This design was run with modified .lib files in place of the original ASAP7 PDK's. Gate delays, capacitances and power were changed (see the excerpt below), so these are not the results of the original ASAP7. The PDK's .lef, .gds and wire RC files are unchanged.

--- src/rtl/ifetch_pkg.sv ---
// ifetch_pkg: shared types and constants for the instruction fetch stage.
// State encoding, default PC step, data_OUT field layout, counter helper.
package ifetch_pkg;

  typedef enum logic [1:0] {
    REQ  = 2'd0,
    WAIT = 2'd1,
    PUSH = 2'd2,
    DROP = 2'd3
  } ifetch_state_e;

  localparam int DEF_PC_STEP = 4;
  localparam int PERF_WIDTH = 32;

  // data_OUT is {pc, instr}: instr at bit 0, pc directly above it
  localparam int DATA_INSTR_LSB = 0;

  function automatic int data_pc_lsb(input int instr_width);
    return DATA_INSTR_LSB + instr_width;
  endfunction

  function automatic logic [PERF_WIDTH-1:0] sat_inc(
    input logic [PERF_WIDTH-1:0] v,
    input logic ev
  );
    return (ev && (v != '1)) ? v + PERF_WIDTH'(1) : v;
  endfunction

endpackage

--- src/rtl/ifetch_perf.sv ---
// ifetch_perf: four saturating event counters for the fetch stage.
// Only instantiated when IFETCH_PERF_EN is defined.
module ifetch_perf
  import ifetch_pkg::*;
(
  input  logic                  clk,
  input  logic                  reset,
  input  logic                  fetched_ev,
  input  logic                  full_stall_ev,
  input  logic                  dropped_ev,
  input  logic                  redirect_ev,
  output logic [PERF_WIDTH-1:0] fetched_cnt,
  output logic [PERF_WIDTH-1:0] full_stall_cnt,
  output logic [PERF_WIDTH-1:0] dropped_cnt,
  output logic [PERF_WIDTH-1:0] redirect_cnt
);

  always_ff @(posedge clk) begin
    if (reset) begin
      fetched_cnt    <= '0;
      full_stall_cnt <= '0;
      dropped_cnt    <= '0;
      redirect_cnt   <= '0;
    end else begin
      fetched_cnt    <= sat_inc(fetched_cnt, fetched_ev);
      full_stall_cnt <= sat_inc(full_stall_cnt, full_stall_ev);
      dropped_cnt    <= sat_inc(dropped_cnt, dropped_ev);
      redirect_cnt   <= sat_inc(redirect_cnt, redirect_ev);
    end
  end

endmodule

--- src/rtl/instr_fetch.sv ---
// instr_fetch: walks the PC, one imem read in flight, pushes {pc, instr}.
// Define IFETCH_PERF_EN to add saturating performance counters.
module instr_fetch
  import ifetch_pkg::*;
#(
  parameter int                    ADDR_WIDTH  = 32,
  parameter int                    INSTR_WIDTH = 32,
  parameter logic [ADDR_WIDTH-1:0] RESET_PC    = '0,
  parameter int                    PC_STEP     = DEF_PC_STEP
) (
  input  logic                              clk,
  input  logic                              reset,
  input  logic                              redirect_IN,
  input  logic [ADDR_WIDTH-1:0]             redirectPC_IN,
  output logic                              imemReq_OUT,
  output logic [ADDR_WIDTH-1:0]             imemAddr_OUT,
  input  logic                              imemValid_IN,
  input  logic [INSTR_WIDTH-1:0]            imemData_IN,
  input  logic                              fullFlag_IN,
  output logic                              pushReq_OUT,
  output logic [ADDR_WIDTH+INSTR_WIDTH-1:0] data_OUT
`ifdef IFETCH_PERF_EN
  ,
  output logic [PERF_WIDTH-1:0]             perfFetched_OUT,
  output logic [PERF_WIDTH-1:0]             perfFullStall_OUT,
  output logic [PERF_WIDTH-1:0]             perfDropped_OUT,
  output logic [PERF_WIDTH-1:0]             perfRedirect_OUT
`endif
);

  localparam int InstrLsb = DATA_INSTR_LSB;
  localparam int PcLsb    = data_pc_lsb(INSTR_WIDTH);

  ifetch_state_e                      state, state_n;
  logic [ADDR_WIDTH-1:0]              pc, pc_n;
  logic                               req_n;
  logic [ADDR_WIDTH-1:0]              addr_n;
  logic                               push_n;
  logic [ADDR_WIDTH+INSTR_WIDTH-1:0]  data_n;

  always_ff @(posedge clk) begin
    if (reset) begin
      state        <= REQ;
      pc           <= RESET_PC;
      imemReq_OUT  <= 1'b0;
      imemAddr_OUT <= '0;
      pushReq_OUT  <= 1'b0;
      data_OUT     <= '0;
    end else begin
      state        <= state_n;
      pc           <= pc_n;
      imemReq_OUT  <= req_n;
      imemAddr_OUT <= addr_n;
      pushReq_OUT  <= push_n;
      data_OUT     <= data_n;
    end
  end

  always_comb begin
    state_n = state;
    pc_n    = pc;
    req_n   = 1'b0;
    addr_n  = imemAddr_OUT;
    push_n  = pushReq_OUT;
    data_n  = data_OUT;
    if (redirect_IN) begin
      // a pending push is flushed by the queue, never retried
      pc_n   = redirectPC_IN;
      push_n = 1'b0;
      unique case (state)
        WAIT:    state_n = imemValid_IN ? REQ : DROP;
        DROP:    state_n = imemValid_IN ? REQ : DROP;
        default: state_n = REQ;
      endcase
    end else begin
      unique case (state)
        REQ: begin
          req_n   = 1'b1;
          addr_n  = pc;
          state_n = WAIT;
        end
        WAIT: begin
          if (imemValid_IN) begin
            data_n[PcLsb +: ADDR_WIDTH]     = pc;
            data_n[InstrLsb +: INSTR_WIDTH] = imemData_IN;
            push_n  = 1'b1;
            state_n = PUSH;
          end
        end
        PUSH: begin
          if (!fullFlag_IN) begin
            push_n  = 1'b0;
            pc_n    = pc + ADDR_WIDTH'(PC_STEP);
            state_n = REQ;
          end
        end
        DROP: begin
          if (imemValid_IN) state_n = REQ;
        end
      endcase
    end
  end

`ifdef IFETCH_PERF_EN
  logic fetched_ev, full_stall_ev, dropped_ev;

  always_comb begin
    fetched_ev    = (state == PUSH) && !fullFlag_IN && !redirect_IN;
    full_stall_ev = (state == PUSH) && fullFlag_IN;
    dropped_ev    = imemValid_IN &&
                    ((state == DROP) || (redirect_IN && (state == WAIT)));
  end

  ifetch_perf u_perf (
    .clk            (clk),
    .reset          (reset),
    .fetched_ev     (fetched_ev),
    .full_stall_ev  (full_stall_ev),
    .dropped_ev     (dropped_ev),
    .redirect_ev    (redirect_IN),
    .fetched_cnt    (perfFetched_OUT),
    .full_stall_cnt (perfFullStall_OUT),
    .dropped_cnt    (perfDropped_OUT),
    .redirect_cnt   (perfRedirect_OUT)
  );
`else
  // counters absent; the fetch path above is identical in both builds
`endif

endmodule
--- config.mk ---
export PLATFORM = asap7
export DESIGN_NAME = instr_fetch
export DESIGN_NICKNAME = d
export VERILOG_FILES = /design/src/rtl/ifetch_pkg.sv /design/src/rtl/ifetch_perf.sv /design/src/rtl/instr_fetch.sv
export SDC_FILE = /design/constraint.sdc
export NUM_CORES = 1
export LEC_CHECK = 0
export ABC_CLOCK_PERIOD_IN_PS = 360
export BUFFER_PORTS_ARGS = -buffer_cell BUFx2_ASAP7_75t_R
export CAP_MARGIN = 40
export CORE_ASPECT_RATIO = 1.5
export CORE_MARGIN = 1
export CORE_UTILIZATION = 40
export CORNER = TC
export CTS_BUF_LIST = BUFx4_ASAP7_75t_R
export CTS_CLUSTER_DIAMETER = 25
export CTS_CLUSTER_SIZE = 28
export DETAILED_ROUTE_END_ITERATION = 12
export PLACE_DENSITY = 0.71
export SLEW_MARGIN = 20
export SYNTH_ARGS = -nofsm -noshare
export SYNTH_HDL_FRONTEND = slang
export SYNTH_HIERARCHICAL = 1
export SYNTH_MINIMUM_KEEP_SIZE = 0
export SYNTH_SLANG_ARGS = --single-unit
export TC_NLDM_LIB_FILES = /design/modified/asap7sc7p5t_AO_RVT_TT_nldm_211120.lib /design/modified/asap7sc7p5t_INVBUF_RVT_TT_nldm_220122.lib /design/modified/asap7sc7p5t_OA_RVT_TT_nldm_211120.lib /design/modified/asap7sc7p5t_SIMPLE_RVT_TT_nldm_211120.lib /design/modified/asap7sc7p5t_SEQ_RVT_TT_nldm_220123.lib
--- constraint.sdc ---
# times in ps, capacitances in fF
create_clock -name clk -period 360 [get_ports clk]
set_input_delay 36 -clock clk [delete_from_list [all_inputs] [get_ports clk]]
set_output_delay 36 -clock clk [all_outputs]
set_load 1 [all_outputs]
--- asap7_excerpts/config.mk ---
# From asap7/config.mk (excerpt)
# The design's config.mk overrides what is set with ?=.
export DONT_USE_CELLS          = *x1p*_ASAP7* *xp*_ASAP7*
export DONT_USE_CELLS          += SDF* ICG*
export IO_PLACER_H             ?= M4
export IO_PLACER_V             ?= M5
export MIN_ROUTING_LAYER       ?= M2
export MIN_CLK_ROUTING_LAYER   ?= M4
export MAX_ROUTING_LAYER       ?= M7
--- asap7_excerpts/tech.lef ---
# From asap7/lef/asap7_tech_1x_201209.lef (excerpt)
LAYER M2
  TYPE ROUTING ;
  DIRECTION HORIZONTAL ;
  WIDTH 0.018 ;
  PITCH 0.045 0.036 ;
END M2
LAYER M3
  TYPE ROUTING ;
  DIRECTION VERTICAL ;
  PITCH 0.036 ;
  WIDTH 0.018 ;
END M3
LAYER M4
  TYPE ROUTING ;
  DIRECTION HORIZONTAL ;
  PITCH 0.048 ;
  WIDTH 0.024 ;
END M4
LAYER M5
  TYPE ROUTING ;
  DIRECTION VERTICAL ;
  PITCH 0.048 ;
  WIDTH 0.024 ;
END M5
LAYER M6
  TYPE ROUTING ;
  DIRECTION HORIZONTAL ;
  PITCH 0.064 ;
  WIDTH 0.032 ;
END M6
LAYER M7
  TYPE ROUTING ;
  DIRECTION VERTICAL ;
  PITCH 0.064 ;
  WIDTH 0.032 ;
  TYPE ROUTING ;
  DIRECTION VERTICAL ;
END M7
# From asap7/lef/asap7sc7p5t_28_R_1x_220121a.lef (excerpt)
SITE asap7sc7p5t
  CLASS CORE ;
  SIZE 0.054 BY 0.270 ;
END asap7sc7p5t
--- asap7_excerpts/setRC.tcl ---
# From asap7/setRC.tcl (excerpt)
# Resistance in kohm and capacitance in fF, per um of wire. Final timing uses extracted values instead.
set_layer_rc -layer M2 -resistance 4.62311E-02 -capacitance 1.84542E-01
set_layer_rc -layer M3 -resistance 3.63251E-02 -capacitance 1.53955E-01
set_layer_rc -layer M4 -resistance 2.03083E-02 -capacitance 1.89434E-01
set_layer_rc -layer M5 -resistance 1.93005E-02 -capacitance 1.71593E-01
set_layer_rc -layer M6 -resistance 1.18619E-02 -capacitance 1.76146E-01
set_layer_rc -layer M7 -resistance 1.25311E-02 -capacitance 1.47030E-01
set_wire_rc -signal -resistance 3.23151E-02 -capacitance 1.73323E-01
set_wire_rc -clock -resistance 5.13971E-02 -capacitance 1.44549E-01
--- asap7_excerpts/modified/cells.lib ---
/* modified .lib: these are not the original PDK's values */
/* Excerpt of the modified library that the flow read. It holds, for a selection of cell families,
   the type with the most total area after synthesis. Some cells of the worst setup path after
   synthesis are included. Some of that path's arcs have their delay table, with only the index
   points near the path's slews and loads. Where several tables fit an arc's edges, the slowest sets
   its delay; tables that set no delay on this path are left out. Further tables are examples, with
   their first few index points only. Units and nominal conditions, the same in each file, are given
   once. Other cells, attributes and tables are omitted. */
/* /design/modified/asap7sc7p5t_AO_RVT_TT_nldm_211120.lib (modified) */
library (asap7sc7p5t_AO_RVT_TT_nldm_211120) {
  delay_model : table_lookup;
  capacitive_load_unit (1,ff);
  leakage_power_unit : "1pW";
  time_unit : "1ps";
  voltage_unit : "1V";
  nom_voltage : 0.7;
  lu_table_template (delay_template_7x7_x1) {
    variable_1 : input_net_transition;
    variable_2 : total_output_net_capacitance;
  }
  cell (AO22x1_ASAP7_75t_R) {
    area : 0.13122;
    leakage_power () {
      value : 58.1277;
    }
    pin (Y) {
      direction : output;
      function : "(A1 * A2) + (B1 * B2)";
      max_capacitance : 46.08;
    }
    pin (A1) {
      direction : input;
      capacitance : 0.421813;
      rise_capacitance : 0.421813;
      fall_capacitance : 0.421192;
    }
    pin (A2) {
      direction : input;
      capacitance : 0.461691;
      rise_capacitance : 0.456813;
      fall_capacitance : 0.461691;
    }
    pin (B1) {
      direction : input;
      capacitance : 0.448533;
      rise_capacitance : 0.448533;
      fall_capacitance : 0.442496;
    }
    pin (B2) {
      direction : input;
      capacitance : 0.478489;
      rise_capacitance : 0.478489;
      fall_capacitance : 0.47826;
    }
  }
  cell (AO32x2_ASAP7_75t_R) {
    area : 0.13122;
    pin (Y) {
      direction : output;
      function : "(A1 * A2 * A3) + (B1 * B2)";
      max_capacitance : 92.16;
      timing () {
        related_pin : "A3";
        timing_sense : positive_unate;
        timing_type : combinational;
        when : "(A1 * A2 * !B1 * !B2)";
        cell_rise (delay_template_7x7_x1) {
          index_1 ("5, 10, 20");
          index_2 ("1.44, 2.88");
          values ( \
            "25.0745, 28.778", \
            "25.9865, 29.6884", \
            "27.585, 31.2898" \
          );
        }
      }
    }
    pin (A1) {
      direction : input;
      capacitance : 0.574491;
      rise_capacitance : 0.56944;
      fall_capacitance : 0.574491;
    }
    pin (A2) {
      direction : input;
      capacitance : 0.470821;
      rise_capacitance : 0.470821;
      fall_capacitance : 0.467158;
    }
    pin (A3) {
      direction : input;
      capacitance : 0.524314;
      rise_capacitance : 0.524314;
      fall_capacitance : 0.520466;
    }
    pin (B1) {
      direction : input;
      capacitance : 0.502244;
      rise_capacitance : 0.502244;
      fall_capacitance : 0.502199;
    }
    pin (B2) {
      direction : input;
      capacitance : 0.453519;
      rise_capacitance : 0.453519;
      fall_capacitance : 0.447732;
    }
  }
}
/* /design/modified/asap7sc7p5t_INVBUF_RVT_TT_nldm_220122.lib (modified) */
library (asap7sc7p5t_INVBUF_RVT_TT_nldm_211120) {
  lu_table_template (delay_template_7x7_x1) {
    variable_1 : input_net_transition;
    variable_2 : total_output_net_capacitance;
  }
  cell (BUFx2_ASAP7_75t_R) {
    area : 0.0729;
    leakage_power () {
      value : 129.605;
    }
    pin (Y) {
      direction : output;
      function : "A";
      max_capacitance : 92.16;
    }
    pin (A) {
      direction : input;
      capacitance : 0.45948;
      rise_capacitance : 0.45948;
      fall_capacitance : 0.459438;
    }
  }
  cell (BUFx4f_ASAP7_75t_R) {
    area : 0.11664;
    pin (Y) {
      direction : output;
      function : "A";
      max_capacitance : 184.32;
      timing () {
        related_pin : "A";
        timing_sense : positive_unate;
        timing_type : combinational;
        cell_fall (delay_template_7x7_x1) {
          index_1 ("10, 20");
          index_2 ("2.88, 5.76, 11.52");
          values ( \
            "10.4588, 12.0415, 14.8606", \
            "12.3881, 14.008, 16.8202" \
          );
        }
      }
    }
    pin (A) {
      direction : input;
      capacitance : 0.863603;
      rise_capacitance : 0.863603;
      fall_capacitance : 0.863225;
    }
  }
  cell (INVx1_ASAP7_75t_R) {
    area : 0.04374;
    leakage_power () {
      value : 37.3459;
    }
    pin (Y) {
      direction : output;
      function : "!A";
      max_capacitance : 46.08;
      timing () {
        related_pin : "A";
        timing_sense : negative_unate;
        timing_type : combinational;
        cell_rise (delay_template_7x7_x1) {
          index_1 ("5, 10, 20");
          index_2 ("0.72, 1.44");
          values ( \
            "3.72986, 5.31428", \
            "4.69765, 6.27259", \
            "6.26033, 8.24504" \
          );
        }
      }
    }
    pin (A) {
      direction : input;
      capacitance : 0.576533;
      rise_capacitance : 0.576533;
      fall_capacitance : 0.576272;
    }
  }
}
/* /design/modified/asap7sc7p5t_OA_RVT_TT_nldm_211120.lib (modified) */
library (asap7sc7p5t_OA_RVT_TT_nldm_211120) {
  lu_table_template (delay_template_7x7_x1) {
    variable_1 : input_net_transition;
    variable_2 : total_output_net_capacitance;
  }
  power_lut_template (power_template_7x7_x1) {
    variable_1 : input_transition_time;
    variable_2 : total_output_net_capacitance;
  }
  cell (OA211x2_ASAP7_75t_R) {
    area : 0.11664;
    leakage_power () {
      value : 123.588;
    }
    pin (Y) {
      direction : output;
      function : "(A1 * B * C) + (A2 * B * C)";
      max_capacitance : 92.16;
      timing () {
        related_pin : "A1";
        timing_sense : positive_unate;
        timing_type : combinational;
        cell_rise (delay_template_7x7_x1) {
          index_1 ("5, 10");
          index_2 ("1.44, 2.88");
          values ( \
            "16.6715, 19.3247", \
            "17.5644, 20.2209" \
          );
        }
      }
      internal_power () {
        related_pin : "C";
        when : "(!A1 * A2 * B)";
        rise_power (power_template_7x7_x1) {
          index_1 ("5, 10, 20");
          index_2 ("1.44, 2.88");
          values ( \
            "0.218941, 0.226133", \
            "0.216648, 0.224002", \
            "0.215015, 0.221804" \
          );
        }
      }
    }
    pin (A1) {
      direction : input;
      capacitance : 0.561306;
      rise_capacitance : 0.555591;
      fall_capacitance : 0.561306;
    }
    pin (A2) {
      direction : input;
      capacitance : 0.594444;
      rise_capacitance : 0.594149;
      fall_capacitance : 0.594444;
    }
    pin (B) {
      direction : input;
      capacitance : 0.452884;
      rise_capacitance : 0.452884;
      fall_capacitance : 0.445681;
    }
    pin (C) {
      direction : input;
      capacitance : 0.465122;
      rise_capacitance : 0.465122;
      fall_capacitance : 0.455234;
    }
  }
}
/* /design/modified/asap7sc7p5t_SIMPLE_RVT_TT_nldm_211120.lib (modified) */
library (asap7sc7p5t_SIMPLE_RVT_TT_nldm_211120) {
  lu_table_template (delay_template_7x7_x1) {
    variable_1 : input_net_transition;
    variable_2 : total_output_net_capacitance;
  }
  power_lut_template (power_template_7x7_x1) {
    variable_1 : input_transition_time;
    variable_2 : total_output_net_capacitance;
  }
  cell (AND3x1_ASAP7_75t_R) {
    area : 0.08748;
    leakage_power () {
      value : 61.4636;
    }
    pin (Y) {
      direction : output;
      function : "(A * B * C)";
      max_capacitance : 46.08;
      timing () {
        related_pin : "A";
        timing_sense : positive_unate;
        timing_type : combinational;
        cell_rise (delay_template_7x7_x1) {
          index_1 ("5, 10, 20");
          index_2 ("0.72, 1.44");
          values ( \
            "12.0468, 14.1271", \
            "12.7595, 14.8658", \
            "14.3358, 16.3816" \
          );
        }
      }
    }
    pin (A) {
      direction : input;
      capacitance : 0.607448;
      rise_capacitance : 0.606775;
      fall_capacitance : 0.607448;
    }
    pin (B) {
      direction : input;
      capacitance : 0.569605;
      rise_capacitance : 0.569605;
      fall_capacitance : 0.557334;
    }
    pin (C) {
      direction : input;
      capacitance : 0.568859;
      rise_capacitance : 0.568859;
      fall_capacitance : 0.555455;
    }
  }
  cell (NAND2x1_ASAP7_75t_R) {
    area : 0.08748;
    leakage_power () {
      value : 68.4266;
    }
    pin (Y) {
      direction : output;
      function : "(!A) + (!B)";
      max_capacitance : 46.08;
      timing () {
        related_pin : "B";
        timing_sense : negative_unate;
        timing_type : combinational;
        cell_rise (delay_template_7x7_x1) {
          index_1 ("10, 20");
          index_2 ("0.72, 1.44");
          values ( \
            "5.99558, 7.76947", \
            "7.85196, 9.90014" \
          );
        }
      }
      internal_power () {
        related_pin : "B";
        rise_power (power_template_7x7_x1) {
          index_1 ("5, 10");
          index_2 ("0.72, 1.44, 2.88");
          values ( \
            "0.25788, 0.268139, 0.276447", \
            "0.247735, 0.255772, 0.265069" \
          );
        }
      }
    }
    pin (A) {
      direction : input;
      capacitance : 1.28724;
      rise_capacitance : 1.28724;
      fall_capacitance : 1.24016;
    }
    pin (B) {
      direction : input;
      capacitance : 1.28743;
      rise_capacitance : 1.2855;
      fall_capacitance : 1.28743;
    }
  }
  cell (NOR2x1_ASAP7_75t_R) {
    area : 0.08748;
    leakage_power () {
      value : 52.5202;
    }
    pin (Y) {
      direction : output;
      function : "(!A * !B)";
      max_capacitance : 46.08;
      timing () {
        related_pin : "A";
        timing_sense : negative_unate;
        timing_type : combinational;
        cell_rise (delay_template_7x7_x1) {
          index_1 ("5, 10");
          index_2 ("0.72, 1.44");
          values ( \
            "8.64141, 11.2537", \
            "10.0414, 12.6743" \
          );
        }
      }
    }
    pin (A) {
      direction : input;
      capacitance : 0.851156;
      rise_capacitance : 0.819182;
      fall_capacitance : 0.851156;
    }
    pin (B) {
      direction : input;
      capacitance : 0.864603;
      rise_capacitance : 0.864603;
      fall_capacitance : 0.862503;
    }
  }
  cell (OR3x1_ASAP7_75t_R) {
    area : 0.08748;
    leakage_power () {
      value : 106.689;
    }
    pin (Y) {
      direction : output;
      function : "(A) + (B) + (C)";
      max_capacitance : 46.08;
      timing () {
        related_pin : "C";
        timing_sense : positive_unate;
        timing_type : combinational;
        cell_fall (delay_template_7x7_x1) {
          index_1 ("20, 40");
          index_2 ("1.44, 2.88, 5.76, 11.52");
          values ( \
            "20.1575, 23.5943, 29.566, 40.6644", \
            "22.317, 25.7776, 31.7325, 42.8538" \
          );
        }
      }
    }
    pin (A) {
      direction : input;
      capacitance : 0.585594;
      rise_capacitance : 0.585594;
      fall_capacitance : 0.583518;
    }
    pin (B) {
      direction : input;
      capacitance : 0.547531;
      rise_capacitance : 0.536326;
      fall_capacitance : 0.547531;
    }
    pin (C) {
      direction : input;
      capacitance : 0.547815;
      rise_capacitance : 0.535563;
      fall_capacitance : 0.547815;
    }
  }
  cell (OR4x1_ASAP7_75t_R) {
    area : 0.10206;
    pin (Y) {
      direction : output;
      function : "(A) + (B) + (C) + (D)";
      max_capacitance : 46.08;
      timing () {
        related_pin : "C";
        timing_sense : positive_unate;
        timing_type : combinational;
        cell_fall (delay_template_7x7_x1) {
          index_1 ("5, 10, 20");
          index_2 ("1.44, 2.88, 5.76");
          values ( \
            "23.2215, 27.0588, 33.4585", \
            "23.8338, 27.6658, 34.0659", \
            "25.0152, 28.8367, 35.2429" \
          );
        }
      }
    }
    pin (A) {
      direction : input;
      capacitance : 0.590213;
      rise_capacitance : 0.590213;
      fall_capacitance : 0.586573;
    }
    pin (B) {
      direction : input;
      capacitance : 0.546336;
      rise_capacitance : 0.535663;
      fall_capacitance : 0.546336;
    }
    pin (C) {
      direction : input;
      capacitance : 0.542299;
      rise_capacitance : 0.531659;
      fall_capacitance : 0.542299;
    }
    pin (D) {
      direction : input;
      capacitance : 0.56156;
      rise_capacitance : 0.549244;
      fall_capacitance : 0.56156;
    }
  }
  cell (OR5x1_ASAP7_75t_R) {
    area : 0.11664;
    pin (Y) {
      direction : output;
      function : "(A) + (B) + (C) + (D) + (E)";
      max_capacitance : 46.08;
      timing () {
        related_pin : "E";
        timing_sense : positive_unate;
        timing_type : combinational;
        cell_fall (delay_template_7x7_x1) {
          index_1 ("20, 40");
          index_2 ("2.88, 5.76");
          values ( \
            "34.9281, 41.8065", \
            "36.8038, 43.6813" \
          );
        }
      }
    }
    pin (A) {
      direction : input;
      capacitance : 0.511494;
      rise_capacitance : 0.511494;
      fall_capacitance : 0.510144;
    }
    pin (B) {
      direction : input;
      capacitance : 0.46497;
      rise_capacitance : 0.453574;
      fall_capacitance : 0.46497;
    }
    pin (C) {
      direction : input;
      capacitance : 0.463326;
      rise_capacitance : 0.451603;
      fall_capacitance : 0.463326;
    }
    pin (D) {
      direction : input;
      capacitance : 0.46395;
      rise_capacitance : 0.452471;
      fall_capacitance : 0.46395;
    }
    pin (E) {
      direction : input;
      capacitance : 0.500885;
      rise_capacitance : 0.488574;
      fall_capacitance : 0.500885;
    }
  }
  cell (XNOR2x2_ASAP7_75t_R) {
    area : 0.16038;
    leakage_power () {
      value : 236.537;
    }
    pin (Y) {
      direction : output;
      function : "(A * B) + (!A * !B)";
      max_capacitance : 92.16;
      timing () {
        related_pin : "A";
        timing_sense : positive_unate;
        timing_type : combinational;
        when : "B";
        cell_rise (delay_template_7x7_x1) {
          index_1 ("5, 10");
          index_2 ("1.44, 2.88, 5.76");
          values ( \
            "17.6518, 20.6308, 25.7467", \
            "18.5825, 21.5612, 26.6781" \
          );
        }
      }
    }
    pin (A) {
      direction : input;
      capacitance : 1.06992;
      rise_capacitance : 1.06523;
      fall_capacitance : 1.06992;
    }
    pin (B) {
      direction : input;
      capacitance : 1.03438;
      rise_capacitance : 1.03438;
      fall_capacitance : 0.919347;
    }
  }
}
/* /design/modified/asap7sc7p5t_SEQ_RVT_TT_nldm_220123.lib (modified) */
library (asap7sc7p5t_SEQ_RVT_TT_nldm_220123) {
  lu_table_template (delay_template_7x7) {
    variable_1 : input_net_transition;
    variable_2 : total_output_net_capacitance;
  }
  power_lut_template (passive_power_template_7x1) {
    variable_1 : input_transition_time;
  }
  cell (DFFHQNx1_ASAP7_75t_R) {
    area : 0.2916;
    leakage_power () {
      value : 144.734;
    }
    pin (QN) {
      direction : output;
      function : "IQN";
      max_capacitance : 46.08;
      timing () {
        related_pin : "CLK";
        timing_sense : non_unate;
        timing_type : rising_edge;
        cell_fall (delay_template_7x7) {
          index_1 ("5, 10");
          index_2 ("2.88, 5.76");
          values ( \
            "38.9036, 47.105", \
            "40.0508, 48.2525" \
          );
        }
      }
    }
    pin (CLK) {
      direction : input;
      capacitance : 0.465241;
      rise_capacitance : 0.464978;
      fall_capacitance : 0.465241;
      internal_power () {
        when : "(!D * !QN)";
        fall_power (passive_power_template_7x1) {
          index_1 ("5, 10");
          values ( \
            "0.855017, 0.849903" \
          );
        }
      }
    }
    pin (D) {
      direction : input;
      capacitance : 0.547646;
      rise_capacitance : 0.547646;
      fall_capacitance : 0.544592;
    }
    ff (IQN,IQNN) {
      clocked_on : "CLK";
      next_state : "!D";
    }
  }
}
(results with the modified .lib)
**Yosys cells after proc, flatten, opt, wreduce, memory -nomap -nowiden**

Index checks and enable logic that the tools add are counted.

- Output and inout bits: 98
- Word-level logic and storage cells: 41
- Bits in registers: 132
- Latch bits: 0
- Memories kept: 0
- RAM bits: 0
- ROM bits: 0

- Add/sub/neg operators: 1
- Reductions and logical operators: 10
- Bitwise gates (word level): 1
- $mul: 0
- Muxes and demuxes: 14
- Equal/unequal tests: 9
- Divide/modulo/power cells: 0
- Magnitude comparators: 0
- Shift operators: 0

Operators with widths:

| operator | number |
|---|---|
| $mux 32 | 3 |
| $add 32x3->32 const B | 1 |
| $mux 2 | 6 |
| $ne 3x3->1 const B | 3 |
| $reduce_and 3->1 | 3 |
| $pmux 2 s4 | 1 |
| $ne 2x2->1 const B | 3 |
| $eq 2x2->1 const B | 2 |
| $reduce_and 2->1 | 2 |
| $reduce_bool 2->1 | 2 |
| $reduce_or 2->1 | 2 |
| $mux 1 | 3 |
| $eq 2x1->1 const B | 1 |
| $logic_not 2->1 | 1 |
| $pmux 1 s2 | 1 |
| $not 1->1 | 1 |

**Depth between registers and ports, before layout**

- Word-level depth: 4
- Mapped depth: 8
- Depth with buffers taken out: 5

**Least setup slack after synthesis**

No wires, ideal clock.

- Kind: register -> register
- From: register pc[6]
- To: register pc[20]
- Required time: 346.7 ps
- Period minus slack after synthesis: 184.4 ps
- Arrival time: 171.2 ps
- Cell stages (with the launch flop): 7
- Path slack: 175.6 ps
- Cells stage by stage: DFFHQNx1 -> OR5x1 -> OR3x1 -> BUFx4f -> OR4x1 -> NAND2x1 -> AO32x2

- Longest elaborated chain between the ends: 4

Ends and longest elaborated chain:

| what | RTL line | text |
|---|---|---|
| from (decl) | instr_fetch.sv:35 | `logic [ADDR_WIDTH-1:0] pc, pc_n;` |
| from (signal assigned) | instr_fetch.sv:51 | `pc <= pc_n;` |
| $add 32x3->32 | instr_fetch.sv:93 | `pc_n = pc + ADDR_WIDTH'(PC_STEP);` |
| $mux 32 | instr_fetch.sv:91 | `if (!fullFlag_IN) begin` |
| $mux 32 | instr_fetch.sv:76 | `unique case (state)` |
| $mux 32 | instr_fetch.sv:66 | `if (redirect_IN) begin` |

Every way passes these cells. The select of a mux whose other input is x is not followed.
A chain may end at the register's enable or synchronous reset.

**Worst setup path after layout**

- From: register pc[2]
- To: register pc[22]

The elaborated chain is that of the path after synthesis.

**The excerpt's cells in the synthesized netlist**

Instances and area:

| library cell | number | total area (µm²) |
|---|---|---|
| DFFHQNx1 | 132 | 38.491 |
| OA211x2 | 101 | 11.781 |
| NAND2x1 | 73 | 6.386 |
| OR3x1 | 61 | 5.336 |
| BUFx2 | 71 | 5.176 |
| INVx1 | 116 | 5.074 |
| OR4x1 | 19 | 1.939 |
| NOR2x1 | 20 | 1.750 |
| AO22x1 | 9 | 1.181 |
| AND3x1 | 13 | 1.137 |
| OR5x1 | 8 | 0.933 |
| XNOR2x2 | 4 | 0.642 |
| BUFx4f | 2 | 0.233 |
| AO32x2 | 1 | 0.131 |
| types not in the excerpt (17) | 89 | 10.016 |
| total | 719 | 90.206 |

**Worst setup path after synthesis, arc by arc**

No wires, ideal clock.

- Kind: register -> register
- Clock arrival at the launching flip-flop: 0.0 ps

Arc by arc:

| library cell | timing arc | edge in and out | input slew (ps) | fanout | load (fF) | cell delay (ps) | output arrival (ps) |
|---|---|---|---|---|---|---|---|
| DFFHQNx1 | CLK->QN | rise->fall | 0.0 | 4 | 3.63 | 39.9 | 39.9 |
| OR5x1 | E->Y | fall->fall | 26.2 | 6 | 4.31 | 38.9 | 78.8 |
| OR3x1 | C->Y | fall->fall | 23.6 | 6 | 3.51 | 25.3 | 104.1 |
| BUFx4f | A->Y | fall->fall | 17.5 | 10 | 5.93 | 13.6 | 117.7 |
| OR4x1 | C->Y | fall->fall | 7.9 | 2 | 1.75 | 24.4 | 142.1 |
| NAND2x1 | B->Y | fall->rise | 12.3 | 1 | 0.52 | 5.9 | 148.0 |
| AO32x2 | A3->Y | rise->rise | 6.8 | 1 | 0.55 | 23.1 | 171.2 |

- Arrival time: 171.2 ps
- Required time: 346.7 ps
- Path slack: 175.6 ps

(results with the modified .lib)
==> results_dict.tcl <==
set metrics [dict create \
    place_hpwl_mm 1.45 \
    ys_seq_area_frac 0.427 \
    synth_top_cells_by_area "DFFHQNx1 (43%), OA211x2 (13%), NAND2x1 (7.1%), OR3x1 (5.9%), BUFx2 (5.7%)" \
    timing.fmax_mhz 4770 \
    p_leak_nw 71.5 \
    vias 6725 \
    yosysTopAreaCell "DFFHQNx1" \
    holdWs_ps 9.93 \
    crit_path_max_incr_delay_ps 52 \
    cap_viol_max_count 0 \
    dr.pass1.iters 6 \
    cts_made_buffers 17 \
    fin_area_um2 104 \
    synth_common_cells "DFFHQNx1 (132), INVx1 (116), OA211x2 (101)" \
    grt_max_degree 83 \
    diodes 0 \
    path_buf_inv 0 \
    tightest_slew_ps 125 \
    drt-wirelength-per-cell_um 2.10 \
    dpl.cell_count 946 \
    synth_area_per_cell_um2 0.125 \
    ioPinCount 167 \
    ant_nets 0 \
    die-width_um 14.3 \
    grt_pass1_vias 6010 \
    period_needed_ps 209 \
    num_rows 67 \
    outcome "finished, final reports clean" \
    ys_types 31 \
    ir_drop_mv 2.79 \
    clock_latency_ps 39 \
    syn_inst 719 \
    layoutNonFillerInstCount 978 \
    min_period_over_period 0.582 \
    yosysWarningCount 32 \
    totalWireLength_mm 2.05 \
    cp.arrival_ps 238 \
    syn_area_um2 90.2 \
    vias_per_cell 6.88 \
    async_flop_share 0 \
    end_kind "register" \
    design.core.area_um2 221 \
    place.gp.congestion 0.546 \
    min_path_type "in2reg" \
    cts_root_buf "BUFx4" \
    post-synth-top-count-cell "DFFHQNx1" \
    clkSinkCount 132 \
    power_mw 1.19 \
    critPathKind "reg2reg" \
    syn_nets 788 \
    p_per_area_nw_per_um2 11500 \
    track_usage 0.0847 \
    post_cts_resized 0 \
    synthFlopType "DFFHQNx1" \
    setup_viol 0 \
    tritoncts "built" \
    overflow 0 \
    h-tree-depth 4 \
    crit_fanout 15 \
    die_area_um2 291 \
    start_util 0.409 \
    cts_setup_buffers 0 \
    cp-start-kind "register" \
    syn2layout_area_growth_pct 14.9 \
    clockBufferDepth 2 \
    postCtsHoldBufs 0 \
    slew_headroom 0.609 \
    finalClockSkew_ps 3.66 \
    synth_top_cell_area_share 0.427 \
    final_nets 900 \
    synth_seq_cells 132 \
    clkTransAtPathRegs_ps 14 \
    layout-drive-gt1-share 0.425 \
    drv_slew 0 \
    placed_area_um2 101 \
    grt_pass1_wl_mm 3.13 \
    path_cells "OR5x1, OR3x1, OR4x1, XOR2x2, OA211x2" \
    rsz0062_at_grt "false" \
    required_ps 389 \
    drt_iter0_drc 165 \
    timing.critical_path.slowest_stage_cell "DFFHQNx1" \
    hold_viol 0 \
    die_y_um 20.4 \
    drc 0 \
    setup_tns_ps 0 \
    io_buffers 166 \
    path_delay_family "simple AND/OR/NAND/NOR gates" \
]
## area by class of cell
type | count | area (um^2)
well taps | 134 | 3.91
fillers | 1236 | 117
multi-input cells | 391 | 40.5
flip-flops and latches | 132 | 38.5
clock buffers | 17 | 1.74
inverters | 116 | 5.09
repair buffers | 173 | 12.8
clock inverters | 15 | 1.18
## worst min-delay path: stages
cell and delay, ps:
BUFx2 8, NAND2x1 5, AOI21x1 7
## sequential cells by signal (all words and copies together), names as in the netlist
register,flops
data_OUT,64
imemAddr_OUT,32
pc,32
state,2
imemReq_OUT,1
pushReq_OUT,1
## routing by layer
metal | vias to the layer above | GRT usage | routed length, um
M1 | 2641 | - | -
M2 | 3567 | 0.186 | 799
M5 | 0 | 0.0319 | 98
M6 | 0 | 0 | 0
M7 | - | 0 | 0
M4 | 97 | 0.0299 | 160
M3 | 420 | 0.166 | 995
## power breakdown
part           total [mW]  internal, mW  switching [mW]  leakage, nW
clock network       0.312         0.144           0.168         2.88
registers           0.723         0.702          0.0206         18.6
logic               0.155        0.0875          0.0678         50.0
total                1.19         0.934           0.256         71.5
## path summary, 6_finish.rpt
kind / startpoint / endpoint / slack (ps) / cells past startpoint
max: pc[2]$_SDFFE_PP0P_ / pc[22]$_SDFFE_PP0P_ / 151 / 5
min: redirectPC_IN[13] / pc[13]$_SDFFE_PP0P_ / 10 / 3
max reg2reg: pc[2]$_SDFFE_PP0P_ / pc[22]$_SDFFE_PP0P_ / 151 / 5
min reg2reg: data_OUT[62]$_SDFFE_PP0P_ / data_OUT[62]$_SDFFE_PP0P_ / 46 / 2
## per-stage QoR
stage,util,setup WS (ps)
5_1_grt,0.470,146
3_3_place_gp,0.456,135
2_1_floorplan,-,176
3_5_place_dp,0.456,131
6_report,0.470,151
4_1_cts,0.470,152
## kinds of logic after synthesis
logic type	synth area share
AOI/OAI and AO/OA	0.212
xor gates and xnor gates	0.0124
buffers and inverters	0.124
DFF	0.427
and+or+nand+nor	0.225
## cells in the final DEF, fill, tap and decap left out, drive strengths merged, types with 13 or more instances in the layout
cell type	instances
OR3	61
AND3	13
OR4	19
INV	131
OA211	101
OA21	20
NOR2	20
DFFHQN	132
BUF	190
NAND2	73
(Power assumes the default switching activity.)
